[config.mk]
export PLATFORM = asap7
export DESIGN_NAME = accum_bank
export DESIGN_NICKNAME = d
export VERILOG_FILES = /design/src/rtl/accum_bank.sv
export SDC_FILE = /design/constraint.sdc
export NUM_CORES = 1
export LEC_CHECK = 0
export BUFFER_PORTS_ARGS = -buffer_cell BUFx2_ASAP7_75t_R
export CAP_MARGIN = 0
export CORE_MARGIN = 1
export CORE_UTILIZATION = 55
export CORNER = BC
export CTS_CLUSTER_DIAMETER = 30
export CTS_CLUSTER_SIZE = 14
export DETAILED_ROUTE_END_ITERATION = 6
export PLACE_DENSITY = 0.79
export REMOVE_ABC_BUFFERS = 1
export SYNTH_ARGS = -nofsm -noshare
export SYNTH_HDL_FRONTEND = slang
export SYNTH_SLANG_ARGS = --single-unit
[constraint.sdc]
# times in ps, capacitances in fF
create_clock -name Clk -period 175 [get_ports Clk]
set_input_delay 8.75 -clock Clk [delete_from_list [all_inputs] [get_ports Clk]]
set_output_delay 8.75 -clock Clk [all_outputs]
set_load 1 [all_outputs]
[src/rtl/accum_bank.sv]
// accum_bank: CH-channel accumulator bank with a read-and-clear dump over a valid/ready port.
// Build option: define ACCUM_BANK_SAT_EN to saturate on overflow instead of wrapping modulo 2^W.

module accum_bank_ch #(
  parameter int N = 4,
  parameter int W = 8
) (
  input  logic         Clk,
  input  logic         Reset,
  input  logic         add_en_i,
  input  logic [N-1:0] data_i,
  input  logic         clr_i,
  output logic [W-1:0] acc_o,
  output logic         ovf_o
);
  localparam int W1 = W + 1;

  logic [W-1:0] acc_q, acc_d;
  logic         ovf_q, ovf_d;
  logic [W:0]   sum;

  // one spare bit catches the carry out of the W-bit accumulator
  assign sum = {1'b0, acc_q} + W1'(data_i);

  always_comb begin
    acc_d = acc_q;
    ovf_d = ovf_q;
    if (clr_i) begin
      acc_d = '0;
      ovf_d = 1'b0;
    end else if (add_en_i) begin
      acc_d = sum[W-1:0];
      if (sum[W]) begin
        ovf_d = 1'b1;
`ifdef ACCUM_BANK_SAT_EN
        acc_d = '1;
`else
        acc_d = sum[W-1:0];
`endif
      end
    end
  end

  always_ff @(posedge Clk) begin
    if (Reset) begin
      acc_q <= '0;
      ovf_q <= 1'b0;
    end else begin
      acc_q <= acc_d;
      ovf_q <= ovf_d;
    end
  end

  assign acc_o = acc_q;
  assign ovf_o = ovf_q;
endmodule

module accum_bank #(
  parameter int N  = 4,
  parameter int W  = 8,
  parameter int CH = 4,
  parameter int CW = $clog2(CH)
) (
  input  logic          Clk,
  input  logic          Reset,
  input  logic          In_Valid,
  output logic          In_Ready,
  input  logic [CW-1:0] In_Chan,
  input  logic [N-1:0]  Data,
  input  logic          Dump_Req,
  output logic          Out_Valid,
  input  logic          Out_Ready,
  output logic [CW-1:0] Out_Chan,
  output logic [W-1:0]  Q,
  output logic          Ovf,
  output logic          Out_Last
);
  typedef enum logic {ST_ACC, ST_DUMP} state_t;

  state_t               state_q;
  logic [CW-1:0]        ptr_q;
  logic                 in_ready_q, out_valid_q;
  logic [CH-1:0][W-1:0] acc;
  logic [CH-1:0]        ovf;
  logic                 in_fire, out_fire, ptr_last;
  logic [W-1:0]         q_sel;
  logic                 ovf_sel;

  assign in_fire  = In_Valid & in_ready_q;
  assign out_fire = out_valid_q & Out_Ready;
  assign ptr_last = (ptr_q == CW'(CH - 1));

  // channel indices >= CH match no lane, so such samples are swallowed
  for (genvar i = 0; i < CH; i++) begin : g_ch
    accum_bank_ch #(.N(N), .W(W)) u_ch (
      .Clk      (Clk),
      .Reset    (Reset),
      .add_en_i (in_fire && (In_Chan == CW'(i))),
      .data_i   (Data),
      .clr_i    (out_fire && (ptr_q == CW'(i))),
      .acc_o    (acc[i]),
      .ovf_o    (ovf[i])
    );
  end

  always_comb begin
    q_sel   = '0;
    ovf_sel = 1'b0;
    for (int i = 0; i < CH; i++) begin
      if (ptr_q == CW'(i)) begin
        q_sel   = acc[i];
        ovf_sel = ovf[i];
      end
    end
  end

  always_ff @(posedge Clk) begin
    if (Reset) begin
      state_q     <= ST_ACC;
      ptr_q       <= '0;
      in_ready_q  <= 1'b1;
      out_valid_q <= 1'b0;
    end else begin
      case (state_q)
        ST_ACC: begin
          if (Dump_Req) begin
            state_q     <= ST_DUMP;
            ptr_q       <= '0;
            in_ready_q  <= 1'b0;
            out_valid_q <= 1'b1;
          end
        end
        ST_DUMP: begin
          if (out_fire) begin
            if (ptr_last) begin
              state_q     <= ST_ACC;
              ptr_q       <= '0;
              in_ready_q  <= 1'b1;
              out_valid_q <= 1'b0;
            end else begin
              ptr_q <= ptr_q + 1'b1;
            end
          end
        end
        default: begin
          state_q     <= ST_ACC;
          ptr_q       <= '0;
          in_ready_q  <= 1'b1;
          out_valid_q <= 1'b0;
        end
      endcase
    end
  end

  assign In_Ready  = in_ready_q;
  assign Out_Valid = out_valid_q;
  assign Out_Chan  = out_valid_q ? ptr_q : '0;
  assign Q         = out_valid_q ? q_sel : '0;
  assign Ovf       = out_valid_q & ovf_sel;
  assign Out_Last  = out_valid_q & ptr_last;
endmodule

# --- Yosys cells after proc, flatten, opt, wreduce, memory -nomap -nowiden ---
# Index checks and enable logic that the tools add are counted.
classes:
  addsub: 5
  n_eq_ne: 9
  muxes: 26
  bitwise: 5
  reduce_logical: 20
op_table:
  columns: ["cell", "count"]
  rows:
  - ["$mux W8", 5]
  - ["$add A8 B4 Y9", 4]
  - ["$mux W1", 13]
  - ["$reduce_and A2 Y1", 5]
  - ["$eq A2 B2 Y1 const B", 4]
  - ["$logic_and A1 B1 Y1", 8]
  - ["$mux W2", 4]
  - ["$reduce_or A2 Y1", 4]
  - ["$pmux W1 S2", 3]
  - ["$and A1 B1 Y1", 4]
  - ["$eq A2 B1 Y1 const B", 2]
  - ["$logic_not A2 Y1", 2]
  - ["$ne A2 B1 Y1 const B", 2]
  - ["$pmux W2 S2", 1]
  - ["$reduce_and A3 Y1", 1]
  - ["$add A2 B1 Y2 const B", 1]
  - ["$ne A2 B2 Y1 const B", 1]
  - ["$not A1 Y1", 1]
totals:
  register_bits: 41
  out_inout_bits: 14

# --- Depth between registers and ports, before layout ---
# Gate-level depths: netlist (run 1).
depth:
  word_depth: 6
  depth_mapped: 7

# --- Modules after synthesis ---
# A second synthesis (run 1) with hierarchy kept.
unflattened:
  hier_cells: 373
  area_unflattened_um2: 45.810
by_module_without_submodules:
  columns: ["module", "n_inst", "cells_per_inst", "area_per_inst_um2"]
  rows:
  - ["accum_bank_ch", 4, 67, 8.690]
  - ["accum_bank", 1, 105, 11.052]

# --- Worst setup path after synthesis (run 1) ---
# Ideal clock, no wire load.
synth_timing:
  path_kind: "reg2reg"
  from: "register g_ch[2].u_ch.acc_q[0]"
  to: "register g_ch[2].u_ch.acc_q[7]"
  setup_ps: 15.2
  arrival_time_ps: 179.7
  required_ps: 159.8
  setup_slack_ps: -19.9
  stages_incl_launch_ff: 8
  n_path_buf: 0
  period_less_slack_ps: 194.9
  path_cell_list: "DFFHQNx1 > INVx1 > AND2x2 > FAx1 > MAJx2 > AO211x2 > OR4x1 > AND3x2"
synth_between:
  elab_chain_cells: 1
synth_lines:
  columns: ["element", "line_no", "text"]
  rows:
  - ["start, declared", "18", "logic [W-1:0] acc_q, acc_d;"]
  - ["start signal, assigned", "46", "acc_q <= '0;"]
  - ["start signal, assigned", "49", "acc_q <= acc_d;"]
  - ["$add A8 B4 Y9", "23", "assign sum = {1'b0, acc_q} + W1'(data_i);"]
# No other way between the ends.
# A chain may end at the register's enable or synchronous reset.

# --- Worst setup path after layout (run 1) ---
layout_timing:
  from: "register g_ch[0].u_ch.acc_q[0]"
  to: "register g_ch[0].u_ch.acc_q[7]"
layout_between:
  elab_chain_cells: 1
layout_lines:
  columns: ["element", "line_no"]
  rows:
  - ["start, declared", "18"]
  - ["start signal, assigned", "46"]
  - ["start signal, assigned", "49"]
  - ["$add A8 B4 Y9", "23"]
# No other way between the ends.

==> out/summary.md, run 1 <==
The maximum fanout count along the critical path is 5, and the area occupied by multi-input gates is 28.2 um2. Measured along the x axis, the die boundary spans 10.9 um. Relative to the synthesized area, the layout overhead comes to 21.2%. The clock arrives with 3.74 ps of skew. Summed over all layers, the routed wires come to 925 um. The data arrival time of the critical path was 227 ps; the violation count after the first detailed-route iteration was 103. The H-tree was split into 2 levels. The tools report the total I/O pin count as 25. The tool flagged a number of max-cap violations equal to 0.

The fraction of the mapped netlist area in compound gates is 29.5%. The remaining max-slew budget at the tightest pin came out at 78.6%. The buffer levels on the longest clock path is 2, and the final worst-path cycle share is 111%.

The count of nets left with antenna violations once routing finished came out at 0. The most common cell after layout, fill and taps aside is BUFx3. The HPWL after detailed placement is 698 um. After clock tree synthesis, the clock-pin slew on the worst setup and hold paths is 29 ps.

The clock reaches the later pin of the worst-skew pair after 40 ps. At the pin with the least slew margin, the transition time is 68.4 ps. By area, the combinational part of the netlist is dominated by compound AO/OA/AOI/OAI gates. First-pass GRT wire length: 1480 um. The die covers 120 um2. Entering global routing, the biggest net connects 14 pins. The run gives 456 as the final net count. The total count of max-transition violations in the final report was 0. The via count of the first global-routing pass came out at 3306. After synthesis, the cell types taking the most area are DFFHQNx1 27%, OA211x2 7.4%, NAND2x1 6.6%, OA21x2 6.0%, AND3x1 5.2%. The reg-to-reg critical path startpoint is g_ch[0].u_ch.acc_o[0].

The run gives 69.3% as the post-route core utilization. Summed over all cells, the static leakage comes to 39.7 nW. Walking the worst path, the cells encountered are INVx1 > AND2x2 > FAx1 > OA22x2 > AO221x2 > OR3x1 > AND3x2. The initial standard-cell utilization of the core is 57.2%. The number of synthesized register bits is 41.

The number of vias after detailed routing came out at 3595. The first detailed-routing pass ran for 4 iterations. Total clock sinks: 41. The cell at the root of the clock tree was BUFx2. After synthesis, the netlist uses 41 different library cells.

In this run the worst hold path is classified as in2reg. STA puts the critical path data required time at 207 ps. The share of synthesized area in the top cell type comes to 27.2%. After global routing the overflow that remains totals 0. Power spread over the standard cell area amounts to 14400 mW/mm2. Of the total synthesized cell area, the portion taken by full adders, half adders and majority gates is 2.45%.

Each instance of the synthesized netlist takes up on average 0.120 um2. Counting the buffers created by CTS gives 5. Setup repair after global routing could not meet its margin everywhere. During placement, the flow inserted port buffers numbering 24.

The repair_antennas step left the layout with diodes totalling 0. The worst setup path is captured at a flop. The clock period minus final worst setup slack was 195 ps; the area occupied by registers was 12.0 um2. STA classifies the critical path startpoint as a flop.

The most critical setup path has its startpoint at g_ch[0].u_ch.acc_o[0]. Count of final hold-check violations: 0. Timing analysis after detailed placement gives a worst setup slack of -19.4 ps.

The final total negative setup slack is -411 ps, and the ratio of cells with drive above 1 in the final layout is 48.3%. The type of the worst setup path was reg2reg. Largest area contributor in the netlist: DFFHQNx1. Across every metal layer, demand over resource in global routing totals 9.31%. Routability-driven placement finished with a final weighted congestion of 0.552. Die height: 10.9 um.

After Yosys synthesis, XOR and XNOR cells account for 2.92% of the synthesized area. The flow ran to the end, but the final reports show violations. The setup slack of the critical path after layout is -19.7 ps, and the core outline area is 77.0 um2.

Static timing analysis puts the maximum clock frequency at 5140 MHz. TritonCTS built the clock tree. In the routed design, unresolved DRC markers number 0. The tools report the number of instances in the synthesized netlist as 367.

IR analysis of the VDD net gives a maximum drop of 0.00621 V. The final number of setup-violating endpoints is 37, and the mean routed wirelength per cell is 1.83 um. The longest individual stage delay on the worst path was 43 ps. The worst-path cell with the longest stage delay is DFFHQNx1. The warning count from the yosys run is 1. The launch point of the worst hold path is Dump_Req. The library cells used most frequently in the layout, excluding fill and tap cells, are 55 x BUFx3, 44 x INVx1, 39 x DFFHQNx1. The total of fill cells in the finished design was 425; the via density per instance was 7.12. The fraction of the mapped netlist area in simple logic gates was 28.9%; the sequential element share of the synthesized area was 27.2%. The floorplan has 32 rows.

The checks that failed: negative setup slack. The synthesized netlist occupies a cell area of 44.0 um2.
-- layout make-up --
cell class              instances  share of cell area, %
multi-input cells             256                   52.9
inverters                      47                   3.96
clock inverters                 1                  0.137
well taps                      64                   3.50
clock buffers                   6                   1.12
repair buffers                 90                   15.9
flip-flops and latches         41                   22.5
-- sequential cells by signal, summed over array words and instances, names as in the netlist --
name	cells
g_ch.u_ch.acc_o	32
g_ch.u_ch.ovf_o	4
ptr_q	2
In_Ready	1
Out_Valid	1
state_q	1
-- critical path: cells and delay by family, from the launching register on --
kind                     cells  cell delay (ps)
adder cells (fa/ha/maj)      1               25
flip-flops                   1               43
buffers and inverters        1                9
AO/OA/AOI/OAI                2               53
AND/OR/NAND/NOR              3               56
-- layer usage --
metal  share of wire, %  vias to the layer above  global-route usage [%]  routed length, um
M7                    0                        -                       0                  0
M3                   51                      193                    19.7                470
M1                    -                     1440                       -                  -
M4                  9.8                       14                    1.96                 91
M2                   38                     1948                    21.1                347
M6                    0                        0                       0                  0
M5                  1.7                        0                    2.07                 16
-- cells in the mapped netlist, drive strengths merged --
| master | instances |
|---|---|
| OA211 | 28 |
| OR4 | 12 |
| AOI211 | 4 |
| AO221 | 4 |
| AOI21 | 10 |
| NOR2 | 5 |
| AND2 | 22 |
| NOR3 | 3 |
| AO211 | 2 |
| BUF | 23 |
| XNOR2 | 7 |
| OA21 | 26 |
| DFFHQN | 41 |
| AO21 | 10 |
| AO32 | 3 |
| AOI22 | 4 |
| OR3 | 14 |
| OA31 | 2 |
| OA22 | 2 |
| FA | 4 |
| OAI21 | 5 |
| AO31 | 2 |
| XOR2 | 1 |
| AND3 | 29 |
| AO22 | 4 |
| NAND2 | 33 |
| OR5 | 1 |
| OR2 | 3 |
| MAJ | 2 |
| AND4 | 14 |
| INV | 47 |
-- stage by stage --
step | hold WS (ps) | power [mW] | cell area, um2 | instances
6_report | 3.09 | 0.767 | 53.3 | 505
2_1_floorplan | 3.48 | 0.504 | 42.1 | 344
5_1_grt | 2.67 | 0.786 | 53.3 | 505
3_5_place_dp | 20.8 | 0.563 | 50.2 | 482
4_1_cts | 2.13 | 0.763 | 52.6 | 501
3_3_place_gp | 20.4 | 0.561 | 50.2 | 482
-- report_power, final --
group / switching, mW / total [mW] / internal (mW)
combinational: 0.0944 / 0.189 / 0.0948
clock: 0.120 / 0.201 / 0.0809
sequential: 0.0118 / 0.377 / 0.366
total: 0.226 / 0.767 / 0.541
-- path summary, 6_finish.rpt --
check	to	slack [ps]	depth (start not counted)
min reg2reg	g_ch[1].u_ch.ovf_o	37	1
max	g_ch[0].u_ch.acc_o[7]	-20	7
max reg2reg	g_ch[0].u_ch.acc_o[7]	-20	7
min	Out_Valid	3	3
-- cell families after synthesis --
group                    after synthesis
AO/OA/AOI/OAI                        106
XOR/XNOR                               8
adder cells (fa/ha/maj)                6
buffers and inverters                 70
flip-flops                            41
AND/OR/NAND/NOR                      136
-- what timing repair did --
action / in CTS / in global routing
hold buffers: 5 / 0
pin swaps: 24 / 20
cloned: 1 / 1
endpoints found under the hold margin: 4 / 0
setup buffers: 6 / 4
gates resized for setup: 23 / 10
endpoints found under the setup margin: 31 / 40
No activity file was read; power rests on OpenSTA's default activity.
==> run 2: changes to the inputs <==
CORE_UTILIZATION = 45   (was 55)
PLACE_DENSITY = 0.67   (was 0.79)
==> run 2 against run 1 <==
Compared with the run above:
- the flow still finishes with violations (negative setup slack)
- non-clock buffer count increased by 4
- hold slack gained 1.2 ps
- clock skew fell by 0.58 ps
- design area grew 1.9%
- count of clock-buffer cells in the layout is the same
- largest power group unchanged
- largest cell class unchanged
- highest routed layer unchanged
==> out/summary.md, run 2 (same netlist as run 1, synthesis figures left out) <==
The tools report the buffer levels on the longest clock path as 2 (unchanged). The tools report the routability congestion estimate from global placement as 0.556 (+0.69%). For the core outline area, the log shows 95.5 um2 (+24%).

The tools report the post-detailed-route DRC marker count as 0 (unchanged). For the data arrival time of the critical path, the log shows 187 ps (-40 ps). The maximum fanout count along the critical path came out at 7 (+2). Clock insertion delay at the later pin of the skew report: 40 ps (about the same).

The logs give 0.00396 V (-36%) for the worst IR drop on VDD and -22.0 ps (-2.53 ps) for the minimum setup slack after placement. The die height is 11.9 um (+8.6%). Longest individual stage delay on the worst path: 49 ps (+6 ps).

The final clock skew was 3.16 ps (-0.579 ps); the total routing usage reported by global routing was 8.20% (-1.1 points). The remaining max-slew budget at the tightest pin is 85.2% (+6.6 points). The number of vias after detailed routing is 3610 (+0.42%), and the total clock sinks is 41 (unchanged). The setup slack of the critical path after layout was -20.7 ps (-1.05 ps); the relative area change from synthesis to final layout was 23.5%. The clock transition at the registers of the reported paths is 30 ps (about the same), and the area enclosed by the die boundary is 141 um2 (+18%). The first-pass iteration count of the detailed router came out at 2 (-2). Type of the worst setup path: reg2out. The endpoint kind of the worst setup timing path was an output pin. The library cell used most frequently in the layout, excluding fill and tap cells, is BUFx3.

The static leakage came out at 40.9 nW (+2.8%). The final reports fail on negative setup slack. The final net count is 461 (+1.1%).

For the initial standard-cell utilization of the core, the log shows 46.1% (-11 points). The worst-path cell with the longest stage delay is DFFHQNx2. For the final number of setup-violating endpoints, the log shows 37 (unchanged). The run finished, with violations left. Kind of start point of the critical path: a flop.

The tools report the total I/O pin count as 25 (unchanged). The logs give -463 ps (-52.7 ps) for the final total negative setup slack and 0.774 mW (+0.90%) for the total power. The count of input and output buffers was 24 (unchanged); the count of final hold-check violations was 0 (unchanged).

For the number of rows created at floorplan, the log shows 36 (+13%). The cell sitting at the root of the clock tree is a BUFx2. First-pass GRT wire length: 1510 um (+2.4%). The run gives 490 (+1.7%) as the number of placed instances with taps included.

The top achievable clock speed is 5110 MHz (-0.53%). The number of buffers and inverters on the critical path is 3 (+2). The violation count after the first detailed-route iteration was 74 (-28%). The signal on the critical path passes through BUFx6f > BUFx12f > NAND2x1 > OA211x2 > OA21x2 > BUFx3.

For the total of fill cells in the finished design, the log shows 509 (+20%). The die span in x is 11.9 um (+8.6%), and the final routed wirelength across all metal layers is 937 um (+1.3%). The clock period minus final worst setup slack was 196 ps (+1.05 ps). The run gives 0 (unchanged) as the final global-route overflow total. For the number of cells in the finished layout apart from fillers, the log shows 518 (+2.6%). Setup repair after global routing could not meet its margin everywhere.

The required time at the endpoint of the critical path is 166 ps (-41 ps), and the number of max-capacitance violations reported is 0 (unchanged). The tools report the maximum number of pins on one net before global-route repair as 14 (unchanged). The number of flip-flops in the largest register was 32 (unchanged). The family of cells with the greatest summed delay on the critical path is flip-flops. The min-delay analysis places its worst path in the category in2reg.

Total count of max-transition violations in the final report: 0 (unchanged). The mean routed wirelength per cell was 1.81 um (-1.2%). The power density relative to cell area came out at 14200 mW/mm2 (-0.94%). The ratio of cells with drive above 1 in the final layout works out to 50.0% (+1.7 points). The library cells used most frequently in the layout, excluding fill and tap cells, are 63 x BUFx3, 41 x INVx1, 38 x DFFHQNx1.

The via density per instance is 6.97 (-2.1%). TritonCTS built the clock tree. The via count of the first global-routing pass is 3331 (+0.76%), and the number of nets with antenna violations after detailed routing is 0 (unchanged). The number of buffers created by CTS was 5 (unchanged); the antenna diode count was 0 (unchanged). Final worst-path cycle share: 112% (+0.60 points). Number of levels the H-tree was split into: 2 (unchanged).

The final HPWL from detailed placement was 695 um (-0.42%). Measured slew at the worst slew-check pin: 47.3 ps (-21.1 ps).
==> run 2: cell count changes in the layout (fill, tap and decap cells not counted), moves of 2 or more <==
cell / change
NAND2x1: -2
NAND2x2: +2
BUFx6f: -3
BUFx2: -3
INVx1: -3
BUFx3: +8
INVx2: +3
==> run 2: routing by layer <==
metal | up-vias | GRT usage [%] | routed length [um] | share of wire [%]
M5 | 0 | 1.20 | 10 | 1.1
M7 | - | 0 | 0 | 0
M1 | 1452 | - | - | -
M6 | 0 | 0 | 0 | 0
M3 | 183 | 16.7 | 456 | 49
M2 | 1967 | 20.0 | 388 | 41
M4 | 8 | 1.88 | 82 | 8.8
==> run 2: metrics by stage <==
step           area, um2  utilization [%]  hold slack [ps]
2_1_floorplan       42.1                -             3.48
3_3_place_gp        50.4             52.7             20.5
3_5_place_dp        50.4             52.7             20.7
4_1_cts             53.6             56.1             2.42
5_1_grt             54.3             56.9             2.97
6_report            54.3             56.9             4.28
==> run 2: worst paths after layout <==
check	cells past startpoint	endpoint	from	slack [ps]
max	6	Q[4]	ptr_q[0]	-21
min	3	Out_Valid	Dump_Req	4
max reg2reg	7	g_ch[0].u_ch.acc_o[7]	g_ch[0].u_ch.acc_o[0]	-18
min reg2reg	1	g_ch[1].u_ch.ovf_o	g_ch[1].u_ch.ovf_o	37
==> run 2: area by class of cell <==
type | instances | area [um2] | area share [%]
Multi-Input combinational cell | 257 | 28.5 | 52.5
Inverter | 47 | 2.16 | 3.97
Sequential cell | 41 | 12.0 | 22.1
Clock inverter | 1 | 0.0729 | 0.134
Tap cell | 72 | 2.10 | 3.86
Timing Repair Buffer | 94 | 8.89 | 16.4
Clock buffer | 6 | 0.598 | 1.10
==> run 2: tightest hold or removal path, stage by stage <==
cell and delay (ps):
BUFx2 10, BUFx2 15, OA211x2 22
==> run 2: timing repair <==
action                                  4_1_cts  5_1_grt
gates resized for setup                      33        8
endpoints found under the hold margin         4        0
hold buffers                                  5        0
setup buffers                                12        4
endpoints found under the setup margin       33       45
pin swaps                                    21       15
cloned                                        1        2
==> run 2: power breakdown <==
part           internal, mW  switching, mW  leakage (nW)
Clock                0.0810          0.125         0.495
Combinational        0.0958         0.0960          33.5
Sequential            0.366         0.0110          6.83
==> run 3: changes to the inputs <==
SETUP_SLACK_MARGIN = 2.0   (was unset)
==> run 3 against run 2 <==
Compared with the run above:
- the flow still finishes with violations (negative setup slack)
- routed wire length grew 0.75%
- clock skew shrank 0.12 ps
- design area grew 0.11%
- sequential power is essentially flat
- clock power is essentially flat
- global-route usage is the same
- count of clock-buffer cells in the layout is the same
- critical path type unchanged
- largest cell class unchanged
==> out/summary.md, run 3 (same netlist as run 1, synthesis figures left out) <==
The final clock skew came out at 3.04 ps (-0.125 ps). The global routing M2 resource utilization was 20.0% (unchanged); the minimum setup slack after placement was -22.0 ps (unchanged). The endpoint kind of the worst setup timing path was an output pin. The static leakage was 40.9 nW (+0.16%). The tools report the via count of the first global-routing pass as 3331 (unchanged). The min-delay analysis places its worst path in the category in2reg.

The data arrival time of the critical path was 186 ps (about the same); the top achievable clock speed was 5130 MHz (+0.37%). The measured slew at the worst slew-check pin came out at 47.3 ps (-0.00656 ps). The buffer levels on the longest clock path is 2 (unchanged).

Total I/O pin count: 25 (unchanged). Clock tree synthesis selected as its root buffer the cell BUFx2. The first element of the critical path was ptr_q[0]. The logs give 8.20% (unchanged) for the total routing usage reported by global routing and 141 um2 (unchanged) for the area enclosed by the die boundary. The die height was 11.9 um (unchanged).

The final reports fail on negative setup slack. The run gives 56.9% (+0.061 points) as the post-route core utilization. Final net count: 461 (unchanged). The final routed wirelength across all metal layers was 944 um (+0.75%).

The busiest metal layer after global routing was M2. Final number of setup-violating endpoints: 37 (unchanged). STA classifies the critical path startpoint as a flop. The clock transition at the registers of the reported paths is 30 ps (about the same), and the final HPWL from detailed placement is 695 um (unchanged). The run gives 41 (unchanged) as the total clock sinks.

The setup slack of the critical path after layout is -20.0 ps (+0.716 ps), and the clock period minus final worst setup slack is 195 ps (-0.716 ps). For the number of buffers created by CTS, the log shows 5 (unchanged). For the count of final hold-check violations, the log shows 0 (unchanged). The run gives 1.88% (unchanged) as the global-route M4 utilization. The number of vias after detailed routing is 3599 (-0.30%). The relative area change from synthesis to final layout works out to 23.6%. The tools report the maximum number of pins on one net before global-route repair as 14 (unchanged). Type of the worst setup path: reg2out. The required time at the endpoint of the critical path came out at 166 ps (about the same). The number of flip-flops in the largest register came out at 32 (unchanged). The total of fill cells in the finished design came out at 512 (+0.59%).

The M3 global-route usage was 16.7% (unchanged); the initial standard-cell utilization of the core was 46.1% (unchanged). The post-detailed-route DRC marker count is 0 (unchanged). Number of nets with antenna violations after detailed routing: 0 (unchanged). In the layout the commonest cells are 62 x BUFx3, 41 x INVx1, 38 x DFFHQNx1.

The area occupied by multi-input gates is 28.5 um2 (unchanged). The final worst-path cycle share was 111% (-0.41 points). The first-pass iteration count of the detailed router is 3 (+1), and the violation count after the first detailed-route iteration is 67 (-9.5%). Setup repair after global routing could not meet its margin everywhere. In this run the most critical hold path is launched from Data[0].

The ratio of cells with drive above 1 in the final layout is 50.0% (unchanged), and the final global-route overflow total is 0 (unchanged). The logs give 95.5 um2 (unchanged) for the core outline area and 85.2% (about the same) for the remaining max-slew budget at the tightest pin. The maximum fanout count along the critical path was 7 (unchanged); the count of input and output buffers was 24 (unchanged).

Most common cell after layout, fill and taps aside: BUFx3. The run gives 0 (unchanged) as the number of max-capacitance violations reported. The logs give 40 ps (about the same) for the clock insertion delay at the later pin of the skew report and 0 (unchanged) for the total count of max-transition violations in the final report. The antenna diode count came out at 0 (unchanged). The worst IR drop on VDD came out at 0.00395 V (-0.17%). The run finished, with violations left. TritonCTS built the clock tree. The run gives 1510 um (unchanged) as the first-pass GRT wire length. The routability congestion estimate from global placement was 0.556 (unchanged); the via density per instance was 6.95 (-0.30%).

The number of levels the H-tree was split into is 2 (unchanged), and the mean routed wirelength per cell is 1.82 um (+0.75%). The startpoint identified for the worst register-to-register timing path is g_ch[0].u_ch.acc_o[0]. The area occupied by registers is 12.0 um2 (unchanged).

The die span in x was 11.9 um (unchanged); the number of rows created at floorplan was 36 (unchanged). The power density relative to cell area came out at 14200 mW/mm2 (about the same).
run 3: report_power, final:
part           leakage [nW]  total (mW)  switching (mW)  internal, mW
clock                 0.495       0.205           0.124        0.0811
combinational          33.6       0.193          0.0964        0.0962
sequential             6.83       0.377          0.0110         0.366
total                  40.9       0.775           0.232         0.543
run 3: repair_timing:
item | 4_1_cts | 5_1_grt
gates resized for setup | 34 | 8
hold buffers | 5 | 0
setup buffers | 12 | 4
cloned | 1 | 2
endpoints found under the hold margin | 4 | 0
pin swaps | 21 | 16
endpoints found under the setup margin | 34 | 47
run 3: worst paths after layout:
path                            slack [ps]  cells after the start                    end
worst min register to register          37                      1     g_ch[1].u_ch.ovf_o
worst max register to register         -19                      7  g_ch[0].u_ch.acc_o[7]
worst min-delay path                     5                      3  g_ch[1].u_ch.acc_o[0]
worst max-delay path                   -20                      6                   Q[4]
run 3: routing by layer:
| metal | wire length, um | share of wire [%] | vias up |
|---|---|---|---|
| M5 | 9 | 0.95 | 0 |
| M7 | 0 | 0 | - |
| M3 | 462 | 49 | 164 |
| M2 | 395 | 42 | 1976 |
| M6 | 0 | 0 | 0 |
| M4 | 76 | 8.1 | 7 |
| M1 | - | - | 1452 |
run 3: layout make-up:
class	count	area share, %
multi-input combinational	257	52.4
sequential	41	22.1
timing repair buffer	94	16.5
inverter	47	3.97
tap	72	3.86
clock buffer	6	1.10
clock inverter	1	0.134
run 3: stage by stage:
step                area (um2)  TNS [ps]  std cells  power, mW  hold slack [ps]
floorplan                 42.1     -2431        344      0.504             3.48
global placement          50.4      -283        490      0.561             20.5
detailed placement        50.4      -331        490      0.562             20.7
CTS                       53.6      -460        514      0.769             3.05
global route              54.4      -720        518      0.796             2.97
finish                    54.4      -467        518      0.775             4.64
run 3: critical path, stage by stage (launching register included):
cell      delay [ps]
DFFHQNx2          49
BUFx6f            18
BUFx12f           14
NAND2x1            6
OA211x2           27
OA21x2            17
BUFx3             13
